--- src/rtl/ahb_pkg.sv ---
// Shared AHB-Lite definitions: transfer-type encodings and master index type.
package ahb_pkg;

  typedef enum logic [1:0] {
    HTRANS_IDLE   = 2'b00,
    HTRANS_BUSY   = 2'b01,
    HTRANS_NONSEQ = 2'b10,
    HTRANS_SEQ    = 2'b11
  } htrans_e;

  // Index of one of the two masters.
  typedef logic mst_idx_t;

  // The competing master in a two-master system.
  function automatic mst_idx_t other_master(input mst_idx_t m);
    return ~m;
  endfunction

endpackage

--- src/rtl/ahblite_arb2_hold.sv ---
// Per-master address/control hold register with its pending flag.
module ahblite_arb2_hold (
  input  logic        clk_i,
  input  logic        srst_i,
  input  logic        capture_i,
  input  logic        clear_i,
  input  logic [31:0] haddr_i,
  input  logic        hwrite_i,
  input  logic [2:0]  hsize_i,
  output logic        pend_o,
  output logic [31:0] haddr_o,
  output logic        hwrite_o,
  output logic [2:0]  hsize_o
);

  logic        pend_q,  pend_d;
  logic [31:0] addr_q,  addr_d;
  logic        write_q, write_d;
  logic [2:0]  size_q,  size_d;

  // Capture a deferred address phase, or retire it once it is granted.
  always_comb begin
    pend_d  = pend_q;
    addr_d  = addr_q;
    write_d = write_q;
    size_d  = size_q;
    if (capture_i) begin
      pend_d  = 1'b1;
      addr_d  = haddr_i;
      write_d = hwrite_i;
      size_d  = hsize_i;
    end else if (clear_i) begin
      pend_d  = 1'b0;
    end
  end

  // State register with synchronous reset.
  always_ff @(posedge clk_i) begin
    if (srst_i) begin
      pend_q  <= 1'b0;
      addr_q  <= '0;
      write_q <= 1'b0;
      size_q  <= '0;
    end else begin
      pend_q  <= pend_d;
      addr_q  <= addr_d;
      write_q <= write_d;
      size_q  <= size_d;
    end
  end

  assign pend_o   = pend_q;
  assign haddr_o  = addr_q;
  assign hwrite_o = write_q;
  assign hsize_o  = size_q;

endmodule

--- src/rtl/ahblite_arb2.sv ---
// Two-master AHB-Lite arbiter: zero-latency grant of live requests, losers
// parked in hold registers and replayed as NONSEQ when granted.
module ahblite_arb2
  import ahb_pkg::*;
#(
  parameter int RR_EN = 1
) (
  input  logic        HCLK,
  input  logic        HRESET,
  input  logic [31:0] HADDR_M0,
  input  logic [1:0]  HTRANS_M0,
  input  logic        HWRITE_M0,
  input  logic [2:0]  HSIZE_M0,
  input  logic [31:0] HWDATA_M0,
  input  logic [31:0] HADDR_M1,
  input  logic [1:0]  HTRANS_M1,
  input  logic        HWRITE_M1,
  input  logic [2:0]  HSIZE_M1,
  input  logic [31:0] HWDATA_M1,
  output logic [31:0] HRDATA_M0,
  output logic [31:0] HRDATA_M1,
  output logic        HREADY_M0,
  output logic        HREADY_M1,
  output logic [31:0] HADDR,
  output logic [1:0]  HTRANS,
  output logic        HWRITE,
  output logic [2:0]  HSIZE,
  output logic [31:0] HWDATA,
  input  logic        HREADY,
  input  logic [31:0] HRDATA,
  output logic        HMASTER
);

  logic [31:0] m_addr  [2];
  logic [1:0]  m_trans [2];
  logic        m_write [2];
  logic [2:0]  m_size  [2];
  logic [31:0] h_addr  [2];
  logic        h_write [2];
  logic [2:0]  h_size  [2];
  logic [1:0]  pend, live, req, capture, clear;

  mst_idx_t    gnt;
  logic        gnt_valid;
  logic        sel_pend;

  mst_idx_t    last_q, last_d;
  mst_idx_t    hmaster_q, hmaster_d;
  logic        dp_valid_q, dp_valid_d;
  mst_idx_t    dp_owner_q, dp_owner_d;
  logic [31:0] bus_addr_q, bus_addr_d;
  logic        bus_write_q, bus_write_d;
  logic [2:0]  bus_size_q, bus_size_d;

  assign m_addr[0]  = HADDR_M0;
  assign m_addr[1]  = HADDR_M1;
  assign m_trans[0] = HTRANS_M0;
  assign m_trans[1] = HTRANS_M1;
  assign m_write[0] = HWRITE_M0;
  assign m_write[1] = HWRITE_M1;
  assign m_size[0]  = HSIZE_M0;
  assign m_size[1]  = HSIZE_M1;

  genvar gi;
  generate
    for (gi = 0; gi < 2; gi++) begin : g_mst
      // BUSY and IDLE have HTRANS[1]=0 and therefore never request.
      assign live[gi]    = m_trans[gi][1] & ~pend[gi];
      assign req[gi]     = pend[gi] | live[gi];
      assign capture[gi] = live[gi] & ~(gnt_valid & (gnt == 1'(gi)));
      assign clear[gi]   = pend[gi] & gnt_valid & (gnt == 1'(gi));

      ahblite_arb2_hold u_hold (
        .clk_i     (HCLK),
        .srst_i    (HRESET),
        .capture_i (capture[gi]),
        .clear_i   (clear[gi]),
        .haddr_i   (m_addr[gi]),
        .hwrite_i  (m_write[gi]),
        .hsize_i   (m_size[gi]),
        .pend_o    (pend[gi]),
        .haddr_o   (h_addr[gi]),
        .hwrite_o  (h_write[gi]),
        .hsize_o   (h_size[gi])
      );
    end
  endgenerate

  // Pick the winner; no grant is issued while the bus is stalled.
  always_comb begin
    gnt = 1'b0;
    if (req[0] & req[1]) begin
      gnt = (RR_EN != 0) ? other_master(last_q) : 1'b0;
    end else if (req[1]) begin
      gnt = 1'b1;
    end
    gnt_valid = HREADY & (|req);
  end

  // Address-phase mux: live path is combinational, pending path replays the hold.
  always_comb begin
    sel_pend = pend[gnt];
    HTRANS   = HTRANS_IDLE;
    HADDR    = bus_addr_q;
    HWRITE   = bus_write_q;
    HSIZE    = bus_size_q;
    if (gnt_valid) begin
      if (sel_pend) begin
        HTRANS = HTRANS_NONSEQ;
        HADDR  = h_addr[gnt];
        HWRITE = h_write[gnt];
        HSIZE  = h_size[gnt];
      end else begin
        HTRANS = m_trans[gnt];
        HADDR  = m_addr[gnt];
        HWRITE = m_write[gnt];
        HSIZE  = m_size[gnt];
        // A burst continuation cannot be SEQ on a bus just handed to a new owner.
        if ((m_trans[gnt] == HTRANS_SEQ) && (gnt != hmaster_q)) begin
          HTRANS = HTRANS_NONSEQ;
        end
      end
    end
  end

  // Next state for ownership, data phase and held bus control.
  always_comb begin
    last_d      = last_q;
    hmaster_d   = hmaster_q;
    dp_valid_d  = dp_valid_q;
    dp_owner_d  = dp_owner_q;
    bus_addr_d  = bus_addr_q;
    bus_write_d = bus_write_q;
    bus_size_d  = bus_size_q;
    if (HREADY) begin
      dp_valid_d = gnt_valid;
      if (gnt_valid) begin
        last_d      = gnt;
        hmaster_d   = gnt;
        dp_owner_d  = gnt;
        bus_addr_d  = HADDR;
        bus_write_d = HWRITE;
        bus_size_d  = HSIZE;
      end
    end
  end

  // State register; pointer starts at M1 so M0 wins the first contention.
  always_ff @(posedge HCLK) begin
    if (HRESET) begin
      last_q      <= 1'b1;
      hmaster_q   <= 1'b0;
      dp_valid_q  <= 1'b0;
      dp_owner_q  <= 1'b0;
      bus_addr_q  <= '0;
      bus_write_q <= 1'b0;
      bus_size_q  <= '0;
    end else begin
      last_q      <= last_d;
      hmaster_q   <= hmaster_d;
      dp_valid_q  <= dp_valid_d;
      dp_owner_q  <= dp_owner_d;
      bus_addr_q  <= bus_addr_d;
      bus_write_q <= bus_write_d;
      bus_size_q  <= bus_size_d;
    end
  end

  assign HMASTER   = gnt_valid ? gnt : hmaster_q;
  assign HWDATA    = dp_owner_q ? HWDATA_M1 : HWDATA_M0;
  assign HRDATA_M0 = HRDATA;
  assign HRDATA_M1 = HRDATA;
  assign HREADY_M0 = (dp_valid_q && (dp_owner_q == 1'b0)) ? HREADY : ~pend[0];
  assign HREADY_M1 = (dp_valid_q && (dp_owner_q == 1'b1)) ? HREADY : ~pend[1];

endmodule

--- config.mk ---
export PLATFORM = asap7
export DESIGN_NAME = ahblite_arb2
export DESIGN_NICKNAME = d
export VERILOG_FILES = /design/src/rtl/ahb_pkg.sv /design/src/rtl/ahblite_arb2_hold.sv /design/src/rtl/ahblite_arb2.sv
export SDC_FILE = /design/constraint.sdc
export NUM_CORES = 1
export LEC_CHECK = 0
export BUFFER_PORTS_ARGS = -buffer_cell BUFx2_ASAP7_75t_R
export CAP_MARGIN = 15
export CORE_AREA = 1 1 17.8 14.7
export CORNER = TC
export CTS_CLUSTER_DIAMETER = 15
export DETAILED_ROUTE_END_ITERATION = 10
export DIE_AREA = 0 0 18.8 15.7
export GPL_ROUTABILITY_DRIVEN = 0
export GPL_TIMING_DRIVEN = 0
export PLACE_DENSITY = 0.89
export SLEW_MARGIN = 40
export SYNTH_ARGS = -nofsm -noshare
export SYNTH_HDL_FRONTEND = slang
export SYNTH_HIERARCHICAL = 1
export SYNTH_MINIMUM_KEEP_SIZE = 0
export SYNTH_SLANG_ARGS = --single-unit
--- constraint.sdc ---
# times in ps, capacitances in fF
create_clock -name HCLK -period 550 [get_ports HCLK]
set_clock_uncertainty 5 [all_clocks]
set_input_delay 55 -clock HCLK [delete_from_list [all_inputs] [get_ports HCLK]]
set_output_delay 55 -clock HCLK [all_outputs]
set_load 2 [all_outputs]
==> flow_results.org, run 1 <==
** Routing
- Summed over all nets, wire length on M3 after detailed routing comes to 1281 µm.
- The pre-antenna-repair detailed-routing pass consisted of 4 iterations.
- Dividing the detail-routed wire length by the instance count gives 2.235 µm.
- M4 WL post-DR :: 456 µm
- Via/cell ratio :: 7.111
- Wire length on M2 :: 1054 µm
- Remaining antenna violation count after routing :: 0
- Summed over all layers, the routed wires come to 3040 µm.
- For this block, the via count after detailed routing is 9671.
- Initial detailed-routing violation count :: 251
- Post-route DRC :: 0

** CTS
- Clock tree synthesis inserted a total of 17 buffers.
- The longest clock path from root to sink contains 2 buffers.
- After clock tree synthesis, the flow added hold-fix buffers numbering 1.
- TritonCTS clock tree :: done
- Clock tree synthesis found a total of 114 sinks.
- The cell sitting at the root of the clock tree is a BUFx4.
- H-tree lvl count :: 4
- Buffers added to address setup during post-CTS repair amount to 0.
- Clock-pin slew was measured on the worst setup and hold paths at 14 ps.
- Latest clock arrival within the worst-skew pair :: 83 ps
- Post-cts gate resize count :: 0

** Setup path
- The cell family contributing the most delay on the critical path is buffers and inverters.
- Together, buffers and inverters on the worst path number 5.
- Signal arrival time at the worst endpoint :: 431 ps
- Critical path type :: register to output pin
- STA classifies the critical path startpoint as a register.
- Among all stages on the critical path, the largest delay is contributed by DFFHQNx1.
- The critical path goes through INVx1 > BUFx6f > OR4x1 > NAND2x1 > INVx2 > NAND2x1 > BUFx2 > OA222x2 > BUFx2.
- The worst setup path is captured at an output pin.
- Along the worst path, the maximum fanout reaches 10.
- In this design, the stage delay of the slowest critical-path cell is 57 ps.
- Req. time, crit path :: 490 ps

** Min path
- Worst hold path type :: input port to register

** STA
- Final Hold Vio Count :: 0
- Setup repair after global routing left no endpoint under its margin.
- Normalized max-slew margin :: 75.45%
- Number of failing setup endpoints in the final timing report :: 0
- Based on the critical path, the design can be clocked at up to 2037 MHz.
- Total negative slack :: 0 ps
- Final worst-path cycle share :: 89.24%
- Fin. max-slew vios :: 0
- Slew at the pin closest to its max-slew limit :: 78.56 ps
- The smallest clock period supported by the final layout is computed as 490.8 ps.

** Yosys
- In the synthesized netlist, the number of instances is 949.
- Most numerous cell in the Yosys netlist :: AND2x2
- Net count after synthesis :: 1124
- Of the synthesized area, sequential elements account for 29.93%.
- Fraction of registers with async set or reset after synthesis :: 0%
- Counting flops and latches in the post-synthesis netlist gives 114.
- A synthesized cell averages 0.1170 µm².
- Of the total synthesized cell area, the portion taken by full adders, half adders and majority gates is 0%.
- By area the synthesized netlist is led by DFFHQNx1 30%, AND2x2 12%, AO21x1 8.3%.
- Area fraction in compound gates after synthesis :: 31.00%
- Summed over all instances, the cell type with the most area after synthesis is DFFHQNx1.
- Number of distinct standard cells referenced by the synthesized netlist :: 21
- By count the netlist is led by 154 x AND2x2, 119 x BUFx2, 118 x INVx1.
- Most common flop cell mapped by yosys :: DFFHQNx1
- Combinational family with the most area after synthesis :: compound AO/OA/AOI/OAI gates
- The cell area that synthesis handed to floorplanning was 111.1 µm².
- Synthesized-area fraction occupied by xor and xnor cells :: 0%
- Simple-gate portion of the synthesized area :: 22.65%
- The synthesized design devotes to its leading area cell type 29.93% of total area.
- For this run, the number of Yosys warnings is 34.

** Floorplanning
- Number of standard-cell rows in the floorplan :: 50
- X dimension of the die :: 18.80 µm
- Starting density of the core :: 49.14%
- Top-Level Pins :: 312
- Measured along the y axis, the die boundary spans 15.70 µm.
- The die covers 295.2 µm².
- Core region area :: 226.0 µm²

** Outcome
- The flow ran to the end, and the final reports show no timing, DRC or antenna violations.

** Layout
- The count of cells in the finished layout, fillers not included, comes to 1360.
- Measured on the finished design, the core utilization comes to 62.07%.
- Syn-to-layout area delta :: 26.31%
- Share of layout cells above drive strength 1 :: 62.94%
- The sequential cells in the finished layout cover a total of 33.24 µm².
- # diodes :: 0
- The layout has 1233 filler cells.
- Final layout net count :: 1422
- In the final layout, the multi-input gates occupy 59.57 µm².

** Global routing
- Entering global routing, the biggest net connects 17 pins.
- Global-route wire length before repair :: 4540 µm
- Via count of the first global-routing pass :: 9053
- Global routing finished with a remaining overflow of 0.
- Global routing used 12.28% of the available tracks across all layers.

** Place
- Once placement completed, the tool counted placed cells totaling 1327.
- Detailed placement ended at an HPWL of 2358 µm.
- Buffers added on ports :: 278

** Flow run
- Number of violations of the max-capacitance limit :: 0

** Power
- Dividing total power by cell area gives a power density of 6345 mW/mm².
- Overall power consumption after layout is estimated at 890.0 µW.
- Maximum ir drop on the vdd rail :: 2.406 mV
- Static Leak :: 0.1365 µW
cell type report:
class | count | share of cell area (%)
Clock inverter | 3 | 0.1767
Buffer | 140 | 9.199
Timing Repair Buffer | 279 | 14.50
Multi-Input combinational cell | 574 | 42.47
Inverter | 121 | 3.804
Clock buffer | 29 | 4.074
Sequential cell | 114 | 23.70
Tap cell | 100 | 2.079
through the flow:
step	worst slack [ps]	area [µm²]	hold WS [ps]
after floorplan	201.0	111.1	47.17
after global placement	154.7	134.2	65.07
after detailed placement	152.4	134.2	65.50
after CTS	57.31	140.3	3.264
after global routing	40.30	140.3	0.7090
final	59.18	140.3	4.603
cell usage in the layout (no fill, tap or decap):
master	n
BUFx2	401
AND2x2	154
INVx1	118
DFFHQNx1	114
AO21x1	105
OA21x2	79
NOR2x1	78
OA211x2	42
AO221x1	37
OA222x2	36
AND2x4	26
BUFx10	21
BUFx6f	11
BUFx12f	10
OAI21x1	4
NAND2x1	3
INVx2	3
OR3x1	3
AND3x1	3
OR2x2	2
INVx3	2
BUFx24	2
BUFx4f	2
OR4x1	1
AO32x1	1
BUFx4	1
INVx5	1
flip-flops by register name (all words and copies together), names as in the netlist:
signal                 count
dp_owner_q                 1
g_mst.u_hold/pend_o        2
g_mst.u_hold/haddr_o      64
g_mst.u_hold/hsize_o       6
g_mst.u_hold/hwrite_o      2
hmaster_q                  1
bus_write_q                1
last_q                     1
bus_addr_q                32
bus_size_q                 3
dp_valid_q                 1
worst paths after layout:
| check | start | end | slack (ps) | cells past startpoint |
|---|---|---|---|---|
| min reg2reg | bus_addr_q[1] | bus_addr_q[1] | 66 | 2 |
| max | g_mst[0].u_hold/pend_o | HADDR[20] | 59 | 9 |
| min | HRESET | dp_owner_q | 5 | 3 |
| max reg2reg | g_mst[1].u_hold/pend_o | g_mst[1].u_hold/haddr_o[29] | 157 | 11 |
layer usage:
metal | up-vias | track usage [%] | part of all wire [%]
M1 | 3731 | - | -
M2 | 4790 | 28.20 | 35
M3 | 902 | 22.02 | 42
M4 | 248 | 4.806 | 15
M5 | 0 | 5.528 | 8.1
M6 | 0 | 0 | 0
M7 | - | 0 | 0
cell families (layout without fill, tap and decap cells):
kind of cell,after synthesis,count (layout)
buffers and inverters,261,572
AO/OA/AOI/OAI,304,304
AND/OR/NAND/NOR,270,270
flip-flops,114,114
worst reg2reg max path, stage by stage (launching register included):
cell and delay (ps):
DFFHQNx1 56, INVx1 26, OR2x2 34, BUFx2 32, OA21x2 28, BUFx2 37
NAND2x1 29, AND3x1 38, BUFx12f 27, BUFx12f 27, AND2x4 22, OA21x2 19
where the power goes:
group	internal [µW]	switching, µW
logic	147	133
registers	276	11.4
clock network	215	108
total	638	252
Note: power is estimated with default switching activity, not from simulation.
==> run 2: changes to the inputs <==
--- a/config.mk
+++ b/config.mk
@@ -7,11 +7,11 @@
 export LEC_CHECK = 0
 export BUFFER_PORTS_ARGS = -buffer_cell BUFx2_ASAP7_75t_R
 export CAP_MARGIN = 15
-export CORE_AREA = 1 1 17.8 14.7
+export CORE_AREA = 1 1 16.9 15.5
 export CORNER = TC
 export CTS_CLUSTER_DIAMETER = 15
 export DETAILED_ROUTE_END_ITERATION = 10
-export DIE_AREA = 0 0 18.8 15.7
+export DIE_AREA = 0 0 17.9 16.5
 export GPL_ROUTABILITY_DRIVEN = 0
 export GPL_TIMING_DRIVEN = 0
 export PLACE_DENSITY = 0.89
==> constraint.sdc (replaced) <==
# times in ps, capacitances in fF
create_clock -name HCLK -period 550 [get_ports HCLK]
set_clock_uncertainty 5 [all_clocks]
set_input_delay 82.5 -clock HCLK [delete_from_list [all_inputs] [get_ports HCLK]]
set_output_delay 82.5 -clock HCLK [all_outputs]
set_load 2 [all_outputs]
==> run 2 against run 1 <==
Cell count rose by 0.15%. Global-route usage about the same. Routed wire length rose by 0.66%. Critical path depth is the same. Register-to-register slack better by 4 ps. First-iteration DRC count decreased by 23%. Count of clock-buffer cells in the layout is 2 lower. Sequential power about the same. Worst setup slack worse by 24 ps. Sequential share of layout area is 0.16 points higher. Clock power is 15% lower. Critical path type unchanged.
==> flow_results.org, run 2 (same netlist as run 1, synthesis figures left out) <==
** Floorplanning
- X dimension of the die :: 17.90 µm
- 312 I/O pins were placed.
- The floorplan step defined a die boundary enclosing 295.4 µm².
- Measured along the y axis, the die boundary spans 16.50 µm.
- The floorplan has 53 rows.
- Starting density of the core :: 49.05%
- The total area inside the core boundary comes to 226.4 µm².

** Setup path
- Crit. End Element :: output pin
- The setup path with the least slack is of type register to output pin.
- Longest individual stage delay on the worst path :: 57 ps
- Peak fanout along the critical path :: 10
- The signal on the critical path passes through INVx1 > BUFx6f > OR4x1 > NAND2x1 > INVx2 > NAND2x1 > BUFx2 > OA222x2 > BUFx2.
- The slowest stage of the critical path belongs to the cell DFFHQNx1.
- Req. time, crit path :: 463 ps
- Worst Reg-to-Reg Cells :: 11
- Data arrives at the worst endpoint at 427 ps.
- STA classifies the critical path startpoint as a register.

** Place
- Detailed placer's ending HPWL :: 2362 µm
- During placement, the flow inserted port buffers numbering 278.

** Routing
- In the detailed route, the total length drawn on M4 is 410 µm.
- Remaining antenna violation count after routing :: 0
- In the routed design, unresolved DRC markers number 0.
- The final layout contains routed wiring with a total length of 3060 µm.
- Post-detailed-route wirelength per cell :: 2.247 µm
- Vias :: 9713
- The first routing iteration left 193 violations.
- Using the TritonRoute via totals, the vias-per-cell ratio works out to 7.131.
- Highest routing layer actually used :: M5
- The pre-antenna-repair detailed-routing pass consisted of 4 iterations.
- M3 wire len :: 1340 µm
- The detailed router put a total of 1039 µm of wire on M2.

** Layout
- Commonest cells after routing, fill and taps aside :: 398 x BUFx2, 154 x AND2x2, 118 x INVx1
- 0 antenna diodes ended up in the layout.
- At the end of the flow, the number of nets in the layout was 1421.
- Flip-flop count of the largest register after layout :: 64
- Share of layout cells above drive strength 1 :: 62.82%
- The filler cells instantiated in the layout total 1228.
- Relative to the synthesized area, the layout overhead comes to 25.44%.
- Most common library cell in the layout ignoring fill and taps :: BUFx2
- Once layout is complete, the utilization of the core stands at 61.53%.

** CTS
- Total setup buffers inserted after CTS :: 0
- Number of buffers created by CTS :: 17
- Latest clock arrival within the worst-skew pair :: 83 ps
- Clock-pin slew was measured on the worst setup and hold paths at 14 ps.
- Once the clock tree was built, the resizer swapped 0 gates to a different size.
- Sinks on Clock Net :: 114
- After clock tree synthesis, the flow added hold-fix buffers numbering 0.
- The H-tree was split into 4 levels.
- TritonCTS clock tree :: done
- Worst-case clock buffer depth :: 2
- Clock root buffer :: BUFx4

** Power
- Cell area power density :: 6030 mW/mm²
- Static Leak :: 0.1346 µW
- Pwr Total :: 840.1 µW
- Maximum ir drop on the vdd rail :: 4.085 mV

** STA
- Final worst-path cycle share :: 93.63%
- The hold violation count in the final report came to 0.
- Number of failing setup endpoints in the final timing report :: 0
- Slew at the pin closest to its max-slew limit :: 74.78 ps
- Normalized max-slew margin :: 76.63%
- After routing, the total negative slack on setup checks comes to 0 ps.
- After layout, the minimum clock period comes to 515.0 ps.
- Fin. max-slew vios :: 0
- Based on the critical path, the design can be clocked at up to 1942 MHz.
- Setup repair after global routing missed its margin :: false

** Global routing
- The via count of the first global-routing pass is 9357.
- Global-route wire length before repair :: 4577 µm
- Pin count of the biggest net entering global routing :: 17
- Summed over all layers, the global routing overflow is 0.
- Across every metal layer, demand over resource in global routing totals 12.24%.

** Min path
- The worst hold path passes through 2 cells.
- Worst hold path type :: input port to register

** Outcome
- The flow ran to the end, and the final reports show no timing, DRC or antenna violations.

** Flow run
- Number of violations of the max-capacitance limit :: 0
[run 2: per-layer routing]
layer  global-route usage (%)  up-vias
M1                          -     3726
M2                      27.02     4862
M3                      23.04      868
M4                      4.398      257
M5                      5.778        0
M6                          0        0
M7                          0        -
[run 2: area by class of cell]
class,instances,area [µm²],area share [%]
multi-input combinational,574,59.57,42.76
sequential,114,33.24,23.86
clock inverter,2,0.1458,0.1047
inverter,121,5.336,3.830
tap,106,3.091,2.219
buffer,140,12.90,9.262
clock buffer,27,4.753,3.412
timing repair buffer,278,20.27,14.55
[run 2: worst max-delay path: cells and delay by family, from the launching register on]
kind | cells | cell delay, ps
AOI/OAI and AO/OA | 1 | 41
and+or+nand+nor | 3 | 113
DFF | 1 | 57
buffers and inverters | 5 | 130
[run 2: path summary, 6_finish.rpt]
path                                from                     endpoint  slack, ps
setup / recovery  g_mst[0].u_hold/pend_o                    HADDR[24]         35
setup reg to reg  g_mst[1].u_hold/pend_o  g_mst[1].u_hold/haddr_o[29]        161
hold reg to reg            bus_addr_q[3]                bus_addr_q[3]         66
hold / removal                    HRESET                   dp_owner_q         17
[run 2: power by group]
group / total, µW / switching [µW] / internal (µW) / leakage [µW]
logic: 279 / 132 / 147 / 0.102
registers: 288 / 11.2 / 276 / 0.0255
clock network: 274 / 101 / 172 / 0.00699
total: 840 / 245 / 595 / 0.135
[run 2: per-stage QoR]
stage	setup slack (ps)	cell area, µm²	hold slack (ps)	instances
after floorplan	182.6	111.1	63.72	949
after CTS	35.07	139.3	14.78	1362
after global routing	17.07	139.3	13.62	1362
final	35.02	139.3	17.02	1362
after detailed placement	109.0	134.4	65.05	1333
after global placement	111.0	134.4	64.93	1333
==> run 3: changes to the inputs <==
--- a/config.mk
+++ b/config.mk
@@ -7,14 +7,14 @@
 export LEC_CHECK = 0
 export BUFFER_PORTS_ARGS = -buffer_cell BUFx2_ASAP7_75t_R
 export CAP_MARGIN = 15
-export CORE_AREA = 1 1 16.9 15.5
+export CORE_AREA = 1 1 19.7 18
 export CORNER = TC
 export CTS_CLUSTER_DIAMETER = 15
 export DETAILED_ROUTE_END_ITERATION = 10
-export DIE_AREA = 0 0 17.9 16.5
+export DIE_AREA = 0 0 20.7 19
 export GPL_ROUTABILITY_DRIVEN = 0
 export GPL_TIMING_DRIVEN = 0
-export PLACE_DENSITY = 0.89
+export PLACE_DENSITY = 0.71
 export SLEW_MARGIN = 40
 export SYNTH_ARGS = -nofsm -noshare
 export SYNTH_HDL_FRONTEND = slang
==> run 3 against run 2 <==
Worst hold slack lost 1.3 ps. Combinational power is essentially flat. Non-clock buffer count is the same. Routed wire length increased by 6.7%. Largest cell class unchanged. Maximum frequency is 1.1% lower. Highest routed layer unchanged. Worst setup slack lost 5.5 ps. Core utilization down 17 points.
==> flow_results.org, run 3 (same netlist as run 1, synthesis figures left out) <==
** STA
- Number of failing setup endpoints in the final timing report :: 0
- The routed design could run at a clock period as short as 520.5 ps.
- The hold violation count in the final report is 0.
- Normalized max-slew margin :: 73.25%
- Maximum frequency from static timing analysis :: 1921 MHz
- The final number of max-transition violations is 0.
- Setup repair after global routing missed its margin :: false
- Total negative slack :: 0 ps
- Slew at the pin closest to its max-slew limit :: 85.60 ps
- The final critical path takes up 94.63% of the cycle.

** CTS
- After clock tree synthesis, the clock-pin slew on the worst setup and hold paths is 14 ps.
- Worst-case clock buffer depth :: 2
- Sinks on Clock Net :: 114
- Number of buffers created by CTS :: 17
- Latest clock arrival within the worst-skew pair :: 83 ps
- H-tree lvl count :: 4
- The tree is rooted in a BUFx4.
- Once the clock tree was built, the resizer swapped 0 gates to a different size.
- TritonCTS clock tree :: done
- Total setup buffers inserted after CTS :: 0
- For this design, the CTS-stage hold fixing added 0 buffers.

** Routing
- Post-detailed-route wirelength per cell :: 2.362 µm
- Remaining antenna violation count after routing :: 0
- The detailed router finished its first iteration with 200 violations.
- Detailed routing inserted a total of 9817 vias.
- Total wire length after detailed routing :: 3264 µm
- Dividing the detail-routed via count by the number of cells gives 7.103.
- The pre-antenna-repair detailed-routing pass consisted of 4 iterations.
- After detailed routing, the number of remaining DRC violations is 0.

** Min path
- WHS Path Cells :: 2
- The min-delay analysis places its worst path in the category input port to register.
- Hold EP :: dp_owner_q
- The worst hold path begins at HRESET.

** Setup path
- Of all nets on the critical path, the largest fanout is 10.
- Destination of the worst register-to-register timing path :: g_mst[1].u_hold/haddr_o[27]
- Worst Reg-to-Reg Cells :: 11
- Data on the critical path arrives at its endpoint at 433 ps.
- Req. time, crit path :: 463 ps
- Across all register-to-register paths, the minimum setup slack is 152 ps.
- The worst setup path is captured at an output pin.
- CP Launch Type :: register
- Critical path type :: register to output pin
- Worst reg2reg startpoint :: g_mst[1].u_hold/pend_o

** Outcome
- The flow ran to the end, and the final reports show no timing, DRC or antenna violations.

** Floorplanning
- Number of standard-cell rows in the floorplan :: 62
- Vertical die dimension :: 19 µm
- Core region area :: 311.9 µm²
- Full die area :: 393.3 µm²
- The die is 20.70 µm wide.
- Top-Level Pins :: 312
- Once the floorplan was initialized, standard cells occupied 35.61% of the core.

** Power
- Power spread over the standard cell area amounts to 6097 mW/mm².
- Maximum ir drop on the vdd rail :: 2.039 mV
- For this design the static power due to leakage is 0.1351 µW.

** Global routing
- The via count of the first global-routing pass is 9030.
- GRT overflow :: 0
- Global-route wire length before repair :: 4778 µm
- Entering global routing, the biggest net connects 17 pins.
- For this run, the total global-route usage over all layers was measured as 9.747%.

** Layout
- The register with the most flip-flops in the layout has 64 of them.
- The repair_antennas step left the layout with diodes totalling 0.
- Final layout net count :: 1421
- From synthesis to final layout, the design area changed by 26.17%.
- Of the cells placed in the final design, the portion with a size suffix greater than 1 is 62.88%.
- With fillers left out, the area of the finished cells amounts to 140.1 µm².
- Non-filler cells, final :: 1382
- Final core utilization :: 44.93%
- The top cell types in the final layout, fill and taps aside, are 402 x BUFx2, 154 x AND2x2, 118 x INVx1.
- Leaving out fill and tap cells, the most frequent cell in the layout is BUFx2.

** Place
- Summing all placed instances gives a cell area of 134.9 µm².
- Detailed placement finished with a half-perimeter wire length of 2500 µm.
- Counting tap cells, the placed design contains a total of 1351 instances.
- Port buffering added 278 buffers.

** Flow run
- Number of violations of the max-capacitance limit :: 0
run 3: through the flow:
| step | power [µW] | setup WS (ps) | hold slack, ps |
|---|---|---|---|
| finish | 854.3 | 29.53 | 15.67 |
| global route | 878.1 | 14.79 | 10.17 |
| CTS | 857.4 | 30.27 | 12.92 |
| detailed placement | 574.9 | 105.5 | 65.27 |
| global placement | 573.3 | 107.3 | 64.83 |
| floorplan | 494.2 | 182.6 | 63.72 |
run 3: routing by layer:
| layer | part of all wire, % | vias to the layer above | wire [µm] | global-route usage, % |
|---|---|---|---|---|
| M7 | 0 | - | 0 | 0 |
| M6 | 0 | 0 | 0 | 0 |
| M5 | 9.2 | 0 | 300 | 5.607 |
| M4 | 12 | 265 | 405 | 4.026 |
| M3 | 41 | 800 | 1322 | 16.67 |
| M2 | 38 | 5024 | 1235 | 22.13 |
| M1 | - | 3728 | - | - |
run 3: power by group:
part           internal [µW]  total (µW)  switching (µW)
logic                    147         281             134
clock network            184         286             102
registers                276         287            11.0
run 3: final cells by class:
cell class	instances	area, µm²
buffer	140	12.90
clock buffer	30	5.103
clock inverter	1	0.07290
fill	1650	171.8
inverter	121	5.336
multi-input combinational	574	59.57
sequential	114	33.24
tap	124	3.616
timing repair buffer	278	20.27
run 3: how the worst max path moves through the flow:
stage / startpoint / to / depth (start not counted)
after floorplan: g_mst[0].u_hold/pend_o / HADDR[17] / 8
after global placement: HTRANS_M1[1] / HADDR[17] / 8
after detailed placement: HTRANS_M1[1] / HADDR[2] / 8
after CTS: g_mst[0].u_hold/pend_o / HADDR[17] / 9
after global routing: g_mst[0].u_hold/pend_o / HADDR[2] / 9
final: g_mst[0].u_hold/pend_o / HADDR[2] / 9
run 3: critical path, cell delays in order (launching register included):
cell	delay (ps)
DFFHQNx1	56
INVx1	14
BUFx6f	22
OR4x1	41
NAND2x1	26
INVx2	23
NAND2x1	49
BUFx2	51
OA222x2	42
BUFx2	22
